File: src/rtl/mem_arbiter_if.sv
// mem_arbiter_if
// Bundles every bus signal around the two-requester memory arbiter:
//   icache_*  : instruction fetch requester (read-only, word access)
//   dcache_*  : data requester (read/write, byte/half/word)
//   mem_*     : single downstream memory port
//   bus_err   : timeout abort pulse
// Modports:
//   slave  - the arbiter's view (takes requests, drives grants and mem_*)
//   master - the surrounding system's view (requesters plus memory model)
interface mem_arbiter_if;
  logic        icache_req;
  logic [31:0] icache_addr;
  logic        icache_rdy;
  logic [31:0] icache_data;

  logic        dcache_req;
  logic        dcache_wr;
  logic [31:0] dcache_addr;
  logic [31:0] dcache_wdata;
  logic [1:0]  dcache_ws;
  logic        dcache_rdy;
  logic [31:0] dcache_rdata;

  logic        mem_req;
  logic        mem_wr;
  logic [31:0] mem_addr;
  logic [31:0] mem_wdata;
  logic [1:0]  mem_ws;
  logic [31:0] mem_rdata;
  logic        mem_rdy;

  logic        bus_err;

  modport slave (
    input  icache_req, icache_addr,
    output icache_rdy, icache_data,
    input  dcache_req, dcache_wr, dcache_addr, dcache_wdata, dcache_ws,
    output dcache_rdy, dcache_rdata,
    output mem_req, mem_wr, mem_addr, mem_wdata, mem_ws,
    input  mem_rdata, mem_rdy,
    output bus_err
  );

  modport master (
    output icache_req, icache_addr,
    input  icache_rdy, icache_data,
    output dcache_req, dcache_wr, dcache_addr, dcache_wdata, dcache_ws,
    input  dcache_rdy, dcache_rdata,
    input  mem_req, mem_wr, mem_addr, mem_wdata, mem_ws,
    output mem_rdata, mem_rdy,
    input  bus_err
  );
endinterface

File: src/rtl/mem_arbiter.sv
// mem_arbiter
// Round-robin arbiter sharing one memory port between an instruction fetch
// requester and a data requester. Request fields are captured on grant entry
// and held on mem_* for the whole grant; completion is signalled by a
// one-cycle rdy pulse to the granted requester. A grant that sees no mem_rdy
// for TIMEOUT_CYCLES cycles is aborted with bus_err and a zero-data rdy pulse.
// Ports:
//   clock  - sole clock, rising edge
//   reset  - synchronous, active-high
//   bus    - mem_arbiter_if.slave (requester, memory and bus_err signals)
//
// state   | meaning
// --------+-----------------------------------------------
// IDLE    | no grant; mem_req=0; mem_rdy ignored
// GRANT_I | icache owns memory port; waiting mem_rdy/timeout
// GRANT_D | dcache owns memory port; waiting mem_rdy/timeout
module mem_arbiter #(
  parameter int unsigned TIMEOUT_CYCLES = 255
) (
  input  logic          clock,
  input  logic          reset,
  mem_arbiter_if.slave  bus
);

  typedef enum logic [1:0] {
    IDLE    = 2'd0,
    GRANT_I = 2'd1,
    GRANT_D = 2'd2
  } state_t;

  localparam logic [15:0] WAIT_LAST = 16'(TIMEOUT_CYCLES - 1);

  state_t      state;
  state_t      state_nxt;
  state_t      last_grant;
  logic [15:0] wait_cnt;

  logic [31:0] cap_addr;
  logic [31:0] cap_wdata;
  logic        cap_wr;
  logic [1:0]  cap_ws;

  logic        granted;
  logic        timeout;
  logic        done;

  // Next-state and combinational outputs
  always_comb begin
    state_nxt        = state;
    granted          = (state == GRANT_I) || (state == GRANT_D);
    // mem_rdy in the terminal cycle wins over the abort
    timeout          = granted && (wait_cnt == WAIT_LAST) && !bus.mem_rdy;
    done             = granted && (bus.mem_rdy || timeout);

    bus.mem_req      = granted;
    bus.mem_wr       = granted ? cap_wr    : 1'b0;
    bus.mem_addr     = granted ? cap_addr  : 32'd0;
    bus.mem_wdata    = granted ? cap_wdata : 32'd0;
    bus.mem_ws       = granted ? cap_ws    : 2'b00;
    bus.bus_err      = timeout;

    bus.icache_rdy   = 1'b0;
    bus.icache_data  = 32'd0;
    bus.dcache_rdy   = 1'b0;
    bus.dcache_rdata = 32'd0;

    case (state)
      IDLE: begin
        if (bus.icache_req && bus.dcache_req)
          state_nxt = (last_grant == GRANT_I) ? GRANT_D : GRANT_I;
        else if (bus.icache_req)
          state_nxt = GRANT_I;
        else if (bus.dcache_req)
          state_nxt = GRANT_D;
      end
      GRANT_I: begin
        bus.icache_rdy  = done;
        bus.icache_data = bus.mem_rdy ? bus.mem_rdata : 32'd0;
        if (done) state_nxt = IDLE;
      end
      GRANT_D: begin
        bus.dcache_rdy   = done;
        bus.dcache_rdata = bus.mem_rdy ? bus.mem_rdata : 32'd0;
        if (done) state_nxt = IDLE;
      end
      default: state_nxt = IDLE;
    endcase
  end

  always_ff @(posedge clock) begin
    if (reset) begin
      state      <= IDLE;
      last_grant <= GRANT_I;
      wait_cnt   <= 16'd0;
      cap_addr   <= 32'd0;
      cap_wdata  <= 32'd0;
      cap_wr     <= 1'b0;
      cap_ws     <= 2'b00;
    end else begin
      state <= state_nxt;
      if ((state == IDLE) && (state_nxt != IDLE)) begin
        last_grant <= state_nxt;
        wait_cnt   <= 16'd0;
        if (state_nxt == GRANT_I) begin
          // Fetches are always word reads
          cap_addr  <= bus.icache_addr;
          cap_wdata <= 32'd0;
          cap_wr    <= 1'b0;
          cap_ws    <= 2'b10;
        end else begin
          cap_addr  <= bus.dcache_addr;
          cap_wdata <= bus.dcache_wdata;
          cap_wr    <= bus.dcache_wr;
          cap_ws    <= bus.dcache_ws;
        end
      end else if (granted && !bus.mem_rdy) begin
        wait_cnt <= wait_cnt + 16'd1;
      end
    end
  end

endmodule

File: src/flat_wrapper.sv
// flat-port wrapper written by rule: the top's interface ports become plain ports
module mem_arbiter_flat 
#(
  parameter int unsigned TIMEOUT_CYCLES = 255
)
  (clock, reset, bus_icache_req, bus_icache_addr, bus_icache_rdy, bus_icache_data, bus_dcache_req, bus_dcache_wr, bus_dcache_addr, bus_dcache_wdata, bus_dcache_ws, bus_dcache_rdy, bus_dcache_rdata, bus_mem_req, bus_mem_wr, bus_mem_addr, bus_mem_wdata, bus_mem_ws, bus_mem_rdata, bus_mem_rdy, bus_bus_err);
  mem_arbiter_if bus_i ();
  input  logic clock;
  input  logic reset;
  input wire logic [$bits(bus_i.icache_req)-1:0] bus_icache_req;
  input wire logic [$bits(bus_i.icache_addr)-1:0] bus_icache_addr;
  output wire logic [$bits(bus_i.icache_rdy)-1:0] bus_icache_rdy;
  output wire logic [$bits(bus_i.icache_data)-1:0] bus_icache_data;
  input wire logic [$bits(bus_i.dcache_req)-1:0] bus_dcache_req;
  input wire logic [$bits(bus_i.dcache_wr)-1:0] bus_dcache_wr;
  input wire logic [$bits(bus_i.dcache_addr)-1:0] bus_dcache_addr;
  input wire logic [$bits(bus_i.dcache_wdata)-1:0] bus_dcache_wdata;
  input wire logic [$bits(bus_i.dcache_ws)-1:0] bus_dcache_ws;
  output wire logic [$bits(bus_i.dcache_rdy)-1:0] bus_dcache_rdy;
  output wire logic [$bits(bus_i.dcache_rdata)-1:0] bus_dcache_rdata;
  output wire logic [$bits(bus_i.mem_req)-1:0] bus_mem_req;
  output wire logic [$bits(bus_i.mem_wr)-1:0] bus_mem_wr;
  output wire logic [$bits(bus_i.mem_addr)-1:0] bus_mem_addr;
  output wire logic [$bits(bus_i.mem_wdata)-1:0] bus_mem_wdata;
  output wire logic [$bits(bus_i.mem_ws)-1:0] bus_mem_ws;
  input wire logic [$bits(bus_i.mem_rdata)-1:0] bus_mem_rdata;
  input wire logic [$bits(bus_i.mem_rdy)-1:0] bus_mem_rdy;
  output wire logic [$bits(bus_i.bus_err)-1:0] bus_bus_err;
  assign bus_i.icache_req = bus_icache_req;
  assign bus_i.icache_addr = bus_icache_addr;
  assign bus_icache_rdy = bus_i.icache_rdy;
  assign bus_icache_data = bus_i.icache_data;
  assign bus_i.dcache_req = bus_dcache_req;
  assign bus_i.dcache_wr = bus_dcache_wr;
  assign bus_i.dcache_addr = bus_dcache_addr;
  assign bus_i.dcache_wdata = bus_dcache_wdata;
  assign bus_i.dcache_ws = bus_dcache_ws;
  assign bus_dcache_rdy = bus_i.dcache_rdy;
  assign bus_dcache_rdata = bus_i.dcache_rdata;
  assign bus_mem_req = bus_i.mem_req;
  assign bus_mem_wr = bus_i.mem_wr;
  assign bus_mem_addr = bus_i.mem_addr;
  assign bus_mem_wdata = bus_i.mem_wdata;
  assign bus_mem_ws = bus_i.mem_ws;
  assign bus_i.mem_rdata = bus_mem_rdata;
  assign bus_i.mem_rdy = bus_mem_rdy;
  assign bus_bus_err = bus_i.bus_err;
  mem_arbiter #(.TIMEOUT_CYCLES(TIMEOUT_CYCLES)) u_core (.clock(clock), .reset(reset), .bus(bus_i));
endmodule
File: config.mk
export PLATFORM = ihp-sg13g2
export DESIGN_NAME = mem_arbiter_flat
export DESIGN_NICKNAME = d
export VERILOG_FILES = /design/src/rtl/mem_arbiter_if.sv /design/src/rtl/mem_arbiter.sv /design/src/flat_wrapper.sv
export SDC_FILE = /design/constraint.sdc
export NUM_CORES = 1
export LEC_CHECK = 0
export ABC_AREA = 1
export BUFFER_PORTS_ARGS = -buffer_cell sg13g2_buf_2
export CELL_PAD_IN_SITES_DETAIL_PLACEMENT = 1
export CELL_PAD_IN_SITES_GLOBAL_PLACEMENT = 2
export CORE_ASPECT_RATIO = 0.9
export CORE_MARGIN = 17
export CORE_UTILIZATION = 28
export DETAILED_ROUTE_END_ITERATION = 6
export PLACE_DENSITY = 0.85
export SLEW_MARGIN = 20
export SYNTH_ARGS = -nofsm -noshare
export SYNTH_HDL_FRONTEND = slang
export SYNTH_SLANG_ARGS = --single-unit
File: constraint.sdc
create_clock -name clock -period 1.5 [get_ports clock]
set_input_delay 0.075 -clock clock [delete_from_list [all_inputs] [get_ports clock]]
set_output_delay 0.075 -clock clock [all_outputs]
set_load 0.005 [all_outputs]
# --- Word-level counts from Yosys, hierarchy flattened ---
# Cells that the tools add are included.
word_totals:
  regBits: 87
  inputBits: 136
  out_inout_bits: 135
  word_cells: 45
classes:
  add_sub_neg: 1
  n_eq_ne: 5
  mux: 19
  n_reduce_logical: 13
ops:
  columns: ["cell", "count"]
  rows:
  - ["32-bit two-way mux", 7]
  - ["16-bit by 1-bit adder with 16-bit output, second input constant", 1]
  - ["16-bit by 8-bit equality test with 1-bit output, second input constant", 1]
  - ["2-bit two-way mux", 7]
  - ["2-bit by 1-bit equality test with 1-bit output, second input constant", 3]
  - ["1-bit logical AND", 6]
  - ["1-bit two-way mux", 4]
  - ["2-bit case mux with 2 select lines", 1]
  - ["2-bit OR reduction", 2]
  - ["2-bit equality test, second input constant", 1]
  - ["2-bit logical NOT", 1]
  - ["1-bit logical OR", 2]
  - ["2-bit nonzero test", 1]
  - ["1-bit logical NOT", 1]

# --- Logic depth before layout (Yosys ltp) ---
# Gate-level depths: netlist of the first run.
logic_depth:
  word_depth: 11
  depth_mapped: 13
  depth_no_buf: 10

# --- Worst setup path after synthesis of the first run ---
# Ideal clock, no wire load.
synth_path:
  path_type: "register to register"
  start: "register u_core.state[1]"
  end: "register u_core.wait_cnt[15]"
  setup_time_ns: 0.120
  arrival_time_ns: 1.099
  required_time_ns: 1.380
  path_slack_ns: 0.281
  path_stages_with_launch: 10
  n_path_buf: 1
  synth_period_minus_slack_ns: 1.219
  cell_sequence: "dfrbpq_1 xor2_1 nand2_2 nor2b_2 buf_8 nand4_1 nor3_2 nand2_2 nand2b_2 nor2b_1"
synth_between:
  elab_chain_len: 11
  elab_cells_between_ends: 18
  cone_classes: "eq/ne: 2; mux: 5; reduce/logical: 11"
synth_lines:
  columns: ["item", "line_no", "rtl"]
  rows:
  - ["from (decl)", "mem_arbiter.sv:33", "state_t state;"]
  - ["from (signal assigned)", "mem_arbiter.sv:100", "state <= state_nxt;"]
  - ["2-bit by 1-bit equality test with 1-bit output / 2-bit equality test (equally long branches)", "mem_arbiter.sv:50", "granted = (state == GRANT_I) || (state == GRANT_D);"]
  - ["1-bit logical OR *", "mem_arbiter.sv:50", null]
  - ["via bus_mem_req", "flat_wrapper.sv:21", "output wire logic [$bits(bus_i.mem_req)-1:0] bus_mem_req;"]
  - ["1-bit logical AND (2 in a row)", "mem_arbiter.sv:52", "timeout = granted && (wait_cnt == WAIT_LAST) && !bus.mem_rdy;"]
  - ["1-bit logical OR", "mem_arbiter.sv:53", "done = granted && (bus.mem_rdy || timeout);"]
  - ["1-bit logical AND", "mem_arbiter.sv:53", null]
  - ["2-bit two-way mux", "mem_arbiter.sv:79, mem_arbiter.sv:84", null]
  - ["2-bit case mux with 2 select lines", "mem_arbiter.sv:67", "case (state)"]
  - ["2-bit nonzero test", "mem_arbiter.sv:101", "if ((state == IDLE) && (state_nxt != IDLE)) begin"]
  - ["1-bit logical AND", "mem_arbiter.sv:101", null]
  - ["2-bit OR reduction (no line)", null, null]
  - ["to (signal assigned)", "mem_arbiter.sv:117", "wait_cnt <= wait_cnt + 16'd1;"]
  - ["to (decl)", "mem_arbiter.sv:36", "logic [15:0] wait_cnt;"]
# Mark *: on every way through the listed nets, which the timed path passes. The rest lies on a longest branch.
# A chain may end at the register's enable or synchronous reset.

# --- Worst setup path in the final report of the first run ---
layout_path:
  start: "register u_core.state[1]"
  end: "register u_core.wait_cnt[15]"
layout_between:
  elab_chain_len: 11
  elab_cells_between_ends: 18
  cone_classes: "eq/ne: 2; mux: 5; reduce/logical: 11"
layout_lines:
  columns: ["item", "line_no"]
  rows:
  - ["2-bit by 1-bit equality test with 1-bit output / 2-bit equality test (equally long branches)", "mem_arbiter.sv:50, mem_arbiter.sv:67"]
  - ["1-bit logical OR", "mem_arbiter.sv:50"]
  - ["1-bit logical AND (2 in a row)", "mem_arbiter.sv:52"]
  - ["1-bit logical OR", "mem_arbiter.sv:53"]
  - ["1-bit logical AND", "mem_arbiter.sv:53"]
  - ["2-bit two-way mux", "mem_arbiter.sv:79, mem_arbiter.sv:84"]
  - ["2-bit case mux with 2 select lines", "mem_arbiter.sv:67"]
  - ["2-bit nonzero test", "mem_arbiter.sv:101"]
  - ["1-bit logical AND", "mem_arbiter.sv:101"]
  - ["2-bit OR reduction (no line)", null]
# Parallel ways exist; a longest one is shown, timed or not.

==> results of run 1 <==
## repair_timing
item	in CTS	in global routing
endpoints found under the setup margin	18	105
gates resized for setup	3	18
pin swaps	0	5
hold endpoints to repair	37	0
setup buffers	0	16
hold buffers	37	0
## area by class of cell
cell class | count | area [um2] | share of cell area
repair buffers | 412 | 3940 | 0.277
tie cells | 87 | 631 | 0.0444
inverters | 84 | 468 | 0.0329
clock buffers | 17 | 749 | 0.0527
flip-flops and latches | 87 | 4270 | 0.300
clock inverters | 9 | 49.0 | 0.00344
multi-input cells | 462 | 4110 | 0.289
## worst min-delay path by stage
stage                           endpoint  slack, ps  depth (start not counted)
floorplan           u_core.cap_wdata[25]        180                          2
global placement           u_core.cap_wr        250                          3
detailed placement  u_core.cap_wdata[25]        250                          3
CTS                  u_core.cap_addr[26]          5                          4
global route         u_core.cap_addr[27]         10                          4
finish                   u_core.state[1]         20                          4
## metrics by stage
stage | hold WS, ps | area, um2
2_1_floorplan | 181 | 9910
3_3_place_gp | 249 | 12600
3_5_place_dp | 252 | 12600
4_1_cts | 4.70 | 14100
5_1_grt | 14.5 | 14200
6_report | 22.2 | 14200
## power by group
| part | switching (uW) | total, uW | internal [uW] |
|---|---|---|---|
| registers | 74.4 | 3490 | 3410 |
| logic | 620 | 1200 | 584 |
| clock network | 759 | 2370 | 1610 |
| total | 1450 | 7060 | 5610 |
## per-layer routing
| metal | track usage | wire length (um) | up-vias |
|---|---|---|---|
| Metal1 | - | - | 3150 |
| Metal2 | 0.182 | 14000 | 2647 |
| Metal3 | 0.148 | 15000 | 48 |
| Metal4 | 0 | 293 | 0 |
| Metal5 | 0 | 0 | - |
## flip-flops by register name, indices dropped and copies added (netlist names)
register / cells
u_core.wait_cnt: 16
u_core.state: 2
u_core.cap_addr: 32
u_core.cap_wr: 1
u_core.cap_ws: 2
u_core.last_grant: 2
u_core.cap_wdata: 32
## cell families (layout without fill, tap and decap cells)
family | Yosys count | in the layout | share of synthesized area
buffers and inverters | 139 | 522 | 0.0996
xor gates and xnor gates | 3 | 3 | 0.00469
other | 1 | 87 | 0.000781
and+or+nand+nor | 340 | 340 | 0.314
AOI/OAI and AO/OA | 119 | 119 | 0.122
DFF | 87 | 87 | 0.459
## cell usage in the layout (no fill, tap or decap), types with 2 or more instances in the layout
cell type        n
dfrbpq_1        85
buf_8            5
xnor2_1          2
nor2b_1         73
dlygate4sd3_1   37
a22oi_1         25
nand2_1         56
buf_16          16
a21oi_1         48
inv_2            6
nor3_1          74
nand4_1          2
dfrbpq_2         2
o21ai_1         44
nor2b_2          2
nand2_2          3
nand2b_1        35
tiehi           87
buf_1           75
inv_1           87
nand3_1         38
buf_2          293
buf_4            3
nor2_1          52
## worst max-delay path: cells and delay by family (launching register included)
kind	cells	cell delay, ps
and+or+nand+nor	7	820
xor gates and xnor gates	1	180
buffers and inverters	1	100
DFF	1	200
==> results.yml, run 1 <==
outcome:
  status: "complete, but fails checks"
  violations: "max-fanout violations"
detailed_routing:
  vias_per_cell: 5.05
  post_drt_wl_per_cell_um: 25.3
  drc: 0
  drt-pass1-iter-count: 4
  antenna_left: 0
  vias: 5845
  drt_iter0_markers: 272
  wirelength_um: 29300
critical_path:
  arrival_ps: 1610
  worstSetupPathType: "reg -> reg"
  cp-startpoint: "u_core.state[1]"
  cp_data_required_time_ps: 1680
  r2r_cells: 9
  reg2reg_from: "u_core.state[1]"
  cpMostUsedCell: "nand2_2"
  crit_path_end: "u_core.wait_cnt[15]"
  worstPathCellList: "xor2_1 -> nand2_2 -> buf_1 -> nor2b_2 -> nand4_1 -> nor3_2 -> nand2_2 -> nand2b_2 -> nor2b_1"
  critical-path-slowest-cell: "nand4_1"
  worst_path_largest_cell_delay_ps: 210
  cp_max_fo: 4
  worstReg2RegEnd: "u_core.wait_cnt[15]"
  rrSetupSlack_ps: 60
  setup.worst_path.start_class: "register"
  endpoint_kind: "register"
clocking:
  cts_buffer_depth: 2
  clk_pin_slew_ps: 30
  cts_tree: "done"
  h-tree-depth: 4
  clock_sinks: 87
  cts_buffers: 17
  clk_latency_ps: 300
  clock-root-buffer: "buf_8"
sta:
  tns_ps: 0
  fmax_mhz: 696
  min_period_ps: 1440
  worst_slack_ps: 62.7
  tightest_slew_ps: 203
  setup_viol: 0
  period_share: 0.958
  drv_slew: 0
  finalHoldViolations: 0
  drv_fanout: 1
  clock_skew_ps: 2.56
  slew_headroom: 0.919
logic_synthesis:
  synth_flop_cell: "dfrbpq_1"
  syn_area_mm2: 0.00929
  synthTopCellsByArea: "dfrbpq_1 46%, nor3_1 7.2%, nor2b_1 7.1%, inv_1 4.7%, a21oi_1 4.7%"
  synth.top_cells.by_count: "87 x dfrbpq_1, 81 x inv_1, 74 x nor3_1"
  netlist.area_leader.share: 0.459
  ys_seq_area_frac: 0.459
  synth-seq-cells: 87
  synthDistinctLibCells: 28
  netlist.top_cell.by_area: "dfrbpq_1"
  synth.most_common_cell: "dfrbpq_1"
  syn_inst: 689
  postSynthAreaPerCell_um2: 13.5
  ys_warn_count: 1
pwr:
  leakage_uw: 1.12
  total_power_uw: 7060
  ir_drop_mv: 32.5
  power_density_mw_per_mm2: 497
run:
  max_cap_viol_count: 0
floorplan:
  initial_core_util: 0.285
  fp.dieH_um: 207
  ios: 271
  dieArea_mm2: 0.0467
  core_mm2: 0.0326
  tap_cells: 0
  die_width_um: 226
  core.rowCount: 45
final_layout:
  diodes: 0
  syn2layout_area_growth_pct: 53.1
  fin_nets: 1287
  drive_above_1_share: 0.288
  final_cells: 1158
  postLayoutCoreUtil: 0.437
  fill_cells: 2439
grt:
  grt-ovfl-total: 0
  grt_pass1_wl_um: 43600
  gr-usage-all-layers: 0.0815
  grt_pass1_vias: 6407
  grt_max_degree: 17
  antenna_found_initial: 0
placed_design:
  place_congestion: 0.588
  dp_cells: 1079
  place_ws_ps: -4.57
  portBuffers: 270
  place_hpwl_um: 23900
worst_hold_path:
  min_from: "bus_mem_rdy"
  hp-class: "in -> reg"
(Power assumes the default switching activity.)
==> run 2: changes to the inputs <==
- ABC_AREA: 1 -> unset
- CORE_MARGIN: 17 -> 20
- SKIP_CTS_REPAIR_TIMING: unset -> 1
==> run 2 against run 1 <==
Net effect: the run still ends with max-fanout violations unresolved; first-iteration DRC count fell by 12%; non-clock buffer count rose by 7; worst hold slack improved by 46 ps; maximum frequency rose by 2.1%; critical path depth fell by 3; synthesized cell count fell by 4.4%; final cell count fell by 2.2%; utilization rose by 1.8 points; clock skew barely moved; sequential share of layout area fell by 0.36 points; critical endpoint is now bus_mem_addr[0]; largest cell class is now buffers; largest power group unchanged.
==> results.yml, run 2 <==
logic_synthesis:
  synth.most_common_cell: "nor2_1"
  ys_warn_count: 1
  netlist.top_cell.by_area: "dfrbpq_1"
  synth_flop_cell: "dfrbpq_1"
  synth-seq-cells: 87
  syn_inst: 659
  synth.top_cells.by_count: "125 x nor2_1, 87 x dfrbpq_1, 70 x and2_1"
  postSynthAreaPerCell_um2: 13.8
  netlist.area_leader.share: 0.467
  syn_area_mm2: 0.00913
  synthDistinctLibCells: 28
  ys_seq_area_frac: 0.467
  synthTopCellsByArea: "dfrbpq_1 47%, nor2_1 9.9%, and2_1 7.0%, a221oi_1 5.4%, nand2_1 4.9%"
pwr:
  p_int_uw: 5610
  total_power_uw: 7020
  leakage_uw: 1.07
  power.switching_uw: 1420
  power_density_mw_per_mm2: 488
  ir_drop_mv: 3.79
  seqPwrFrac: 0.495
  combPwrFrac: 0.168
  p_sw_frac: 0.202
  pwr-share-clk: 0.337
detailed_routing:
  drc: 0
  post_drt_wl_per_cell_um: 26.0
  drt_iter0_markers: 240
  wirelength_um: 29400
  drt-pass1-iter-count: 4
  vias: 5573
  antenna_left: 0
  vias_per_cell: 4.92
worst_hold_path:
  hp-class: "in -> reg"
  hold_depth: 4
grt:
  gr-usage-all-layers: 0.0741
  grt_pass1_vias: 5803
  grt-ovfl-total: 0
  grt_pass1_wl_um: 40800
  grt_max_degree: 17
  antenna_found_initial: 0
run:
  max_cap_viol_count: 0
critical_path:
  worstSetupPathType: "reg -> out"
  cp_data_required_time_ps: 1420
  arrival_ps: 1330
  endpoint_kind: "primary output"
  cp_max_fo: 8
  r2r_cells: 6
  setup.worst_path.start_class: "register"
clocking:
  cts_tree: "done"
  clock_sinks: 87
  cts_buffer_depth: 2
  clock-root-buffer: "buf_8"
  clk_latency_ps: 300
  clk_pin_slew_ps: 30
  h-tree-depth: 4
  cts_buffers: 17
sta:
  min_period_ps: 1410
  period_share: 0.939
  tightest_slew_ps: 391
  slew_headroom: 0.844
  fmax_mhz: 710
  setup_viol: 0
  clock_skew_ps: 2.87
  finalHoldViolations: 0
  rsz0062_at_grt: "yes"
  worst_slack_ps: 91.8
  drv_slew: 0
  drv_fanout: 1
outcome:
  status: "complete, but fails checks"
  violations: "max-fanout violations"
placed_design:
  portBuffers: 270
  place_congestion: 0.582
  place_hpwl_um: 23700
  place_ws_ps: 168
final_layout:
  fill_cells: 2305
  fin_nets: 1261
  drive_above_1_share: 0.278
  largestRegisters: "u_core.cap_addr: 32 flops, u_core.cap_wdata: 32 flops, u_core.wait_cnt: 16 flops"
  syn2layout_area_growth_pct: 57.6
  diodes: 0
  layout_commonest_cell: "buf_2"
  final_cell_mix: "287 x buf_2, 125 x nor2_1, 87 x dfrbpq_1, 87 x tiehi, 75 x inv_1"
floorplan:
  initial_core_util: 0.289
  tap_cells: 0
  ios: 271
  fp.dieH_um: 211
  dieArea_mm2: 0.0487
  core_mm2: 0.0316
  core.rowCount: 44
  die_width_um: 230
-- run 2: cell types whose count changed after synthesis, sizes merged, moves of 32 or more --
cell    previous run  this run
nor3              75        32
nor2              53       125
nand3             38         4
nand2b            36         4
a221oi             1        34
a21oi             48         8
and2               0        70
nor2b             75        36
-- run 2: final timing paths --
kind                                      startpoint                    to  slack (ps)
worst max-delay path                 u_core.state[0]       bus_mem_addr[0]          90
worst min-delay path             bus_icache_addr[11]   u_core.cap_addr[11]          70
worst max register to register       u_core.state[0]   u_core.wait_cnt[11]         140
worst min register to register  u_core.cap_wdata[10]  u_core.cap_wdata[10]         280
-- run 2: routing by layer --
metal / vias up / track usage / wire length, um
Metal5: - / 0 / 0
Metal4: 0 / 0 / 290
Metal3: 45 / 0.131 / 13800
Metal2: 2494 / 0.168 / 15300
Metal1: 3034 / - / -
-- run 2: power groups by stage --
stage | clock network, uW | logic [uW] | registers, uW
2_1_floorplan | 0 | 565 | 3470
3_3_place_gp | 0 | 1030 | 3500
3_5_place_dp | 0 | 1050 | 3510
4_1_cts | 2430 | 1050 | 3480
5_1_grt | 2510 | 1320 | 3500
6_report | 2370 | 1180 | 3480
-- run 2: worst max-delay path: stages, from the launching register on --
cell,delay (ps)
dfrbpq_1,220
xor2_1,180
buf_4,160
buf_2,140
buf_2,140
and2_1,110
buf_2,80
-- run 2: through the flow --
stage / instance area, um2 / hold slack (ps) / TNS, ps / utilization / instances
2_1_floorplan: 9750 / 185 / 0 / - / 745
3_3_place_gp: 12400 / 249 / 0 / 0.393 / 1037
3_5_place_dp: 12400 / 254 / 0 / 0.393 / 1037
4_1_cts: 13200 / -78.9 / -2150 / 0.418 / 1063
5_1_grt: 14400 / 60.8 / -329 / 0.455 / 1132
6_report: 14400 / 68.3 / 0 / 0.455 / 1132
-- run 2: kinds of logic (layout without fill, tap and decap cells) --
family,count (synthesis),in the layout,synth area share
flip-flops,87,87,0.467
other,1,87,0.000795
XOR/XNOR,11,11,0.0175
AND/OR/NAND/NOR,352,352,0.320
AO/OA/AOI/OAI,84,84,0.106
buffers and inverters,124,511,0.0885
-- run 2: cell type report --
class                           instances  area [um2]  share of cell area
Timing Repair Buffer                  419        4270               0.297
Sequential cell                        87        4260               0.296
Multi-Input combinational cell        447        4060               0.282
Clock buffer                           17         749              0.0521
Tie cell                               87         631              0.0439
Inverter                               66         359              0.0250
Clock inverter                          9        49.0             0.00341
==> run 3: changes to the inputs <==
- BUFFER_PORTS_ARGS: -buffer_cell sg13g2_buf_2 -> unset
- CORE_UTILIZATION: 28 -> 36
- DONT_BUFFER_PORTS: unset -> 1
- PLACE_DENSITY: 0.85 -> 0.83
==> run 3 against run 2 <==
Net effect: the flow finishes with violations (negative hold slack, max-fanout violations); flip-flop and latch count unchanged; die area shrank 18%; worst setup slack improved by 3.7 ps; sequential power about the same; clock skew is 2.2 ps higher; non-clock buffer count is 269 lower; largest cell class is now flip-flops and latches; highest routed layer is now Metal5.
==> results.yml, run 3 (synthesis gave the netlist of run 2 again) <==
final_layout:
  final_cell_mix: "123 x nor2_1, 87 x dfrbpq_1, 87 x tiehi, 76 x dlygate4sd3_1, 75 x inv_1"
  postLayoutCoreUtil: 0.488
  syn2layout_area_growth_pct: 31.9
  layout_commonest_cell: "nor2_1"
  drive_above_1_share: 0.0521
  largestRegisters: "u_core.cap_addr: 32 flops, u_core.cap_wdata: 32 flops, u_core.wait_cnt: 16 flops"
  fin_nets: 992
  design_area_mm2: 0.0120
  diodes: 0
detailed_routing:
  antenna_left: 0
  drc: 0
  vias: 4898
  post_drt_wl_per_cell_um: 31.9
  drt-pass1-iter-count: 4
  wirelength_um: 27500
  drt_iter0_markers: 289
  vias_per_cell: 5.68
sta:
  drv_fanout: 2
  tightest_slew_ps: 272
  drv_slew: 0
  period_share: 0.936
  worst_slack_ps: 95.5
  setup_viol: 0
  fmax_mhz: 712
  slew_headroom: 0.892
  min_period_ps: 1400
  clock_skew_ps: 5.04
  finalHoldViolations: 2
  hold_slack_ps: -14.3
worst_hold_path:
  hp-class: "in -> reg"
floorplan:
  die_width_um: 208
  core.rowCount: 39
  ios: 271
  core_mm2: 0.0247
  dieArea_mm2: 0.0397
  tap_cells: 0
  initial_core_util: 0.370
  fp.dieH_um: 191
clocking:
  clk_latency_ps: 300
  h-tree-depth: 4
  clk_pin_slew_ps: 30
  cts_buffer_depth: 2
  cts_buffers: 17
  clock_sinks: 87
  clock-root-buffer: "buf_8"
  cts_tree: "done"
pwr:
  ir_drop_mv: 7.45
  leakage_uw: 0.784
  pwr-share-clk: 0.348
  seqPwrFrac: 0.508
  power.switching_uw: 1380
  combPwrFrac: 0.144
  p_sw_frac: 0.202
  p_int_uw: 5460
  power_density_mw_per_mm2: 568
  total_power_uw: 6840
grt:
  gr-usage-all-layers: 0.0827
  grt_max_degree: 49
  antenna_found_initial: 0
  grt-ovfl-total: 0
  grt_pass1_vias: 4721
  grt_pass1_wl_um: 35900
critical_path:
  worst_path_largest_cell_delay_ps: 360
  setup.worst_path.start_class: "register"
  arrival_ps: 1590
  cpMostUsedCell: "nor2_1"
  worstSetupPathType: "reg -> reg"
  worstPathCellList: "nor2_1 -> and3_1 -> buf_1 -> a22oi_1 -> nor2_1 -> dlygate4sd3_1"
  endpoint_kind: "register"
  cp_max_fo: 7
  critical-path-slowest-cell: "dlygate4sd3_1"
  cp_data_required_time_ps: 1680
placed_design:
  place_hpwl_um: 21000
  portBuffers: 0
  place_congestion: 0.589
  place_ws_ps: 157
  dpl_cell_area_mm2: 0.00992
run:
  max_cap_viol_count: 0
outcome:
  violations: "negative hold slack, max-fanout violations"
  status: "complete, but fails checks"
## run 3: changes by cell type in the layout (fill, tap and decap cells not counted), sizes merged
cell	before	now
buf	368	91
dlygate4sd3	68	76
## run 3: layout make-up
type | count | area, um2
Fill cell | 1712 | 12700
Sequential cell | 87 | 4260
Multi-Input combinational cell | 447 | 4060
Timing Repair Buffer | 150 | 1930
Clock buffer | 17 | 749
Tie cell | 87 | 631
Inverter | 66 | 359
Clock inverter | 9 | 49.0
## run 3: through the flow
stage / setup TNS [ps] / std cells
2_1_floorplan: 0 / 745
3_3_place_gp: 0 / 760
3_5_place_dp: 0 / 760
4_1_cts: -1730 / 786
5_1_grt: -18.9 / 863
6_report: 0 / 863
## run 3: per-layer routing
layer | vias to the layer above | GRT usage | share of wire | wire [um]
Metal1 | 2497 | - | - | -
Metal2 | 2300 | 0.215 | 0.58 | 15900
Metal3 | 99 | 0.125 | 0.40 | 11100
Metal4 | 2 | 0 | 0.021 | 585
Metal5 | - | 0 | 0.00025 | 7
## run 3: critical path, delay by kind of cell (launching register included)
family	cells	cell delay (ps)
simple gates	3	430
compound gates	1	100
flops	1	210
buf+inv	2	560
## run 3: path summary, 6_finish.rpt
path,from,end,slack [ps],depth (start not counted)
max,u_core.state[1],u_core.cap_wdata[28],100,6
min,bus_mem_rdy,u_core.state[0],-10,3
max reg2reg,u_core.state[1],u_core.cap_wdata[28],100,6
min reg2reg,u_core.cap_wdata[0],u_core.cap_wdata[0],280,2
## run 3: power groups by stage
stage	clock [uW]	sequential (uW)	combinational, uW
after floorplan	0	3470	565
after global placement	0	3500	776
after detailed placement	0	3510	802
after CTS	2430	3480	806
after global routing	2520	3500	1100
final	2380	3480	987
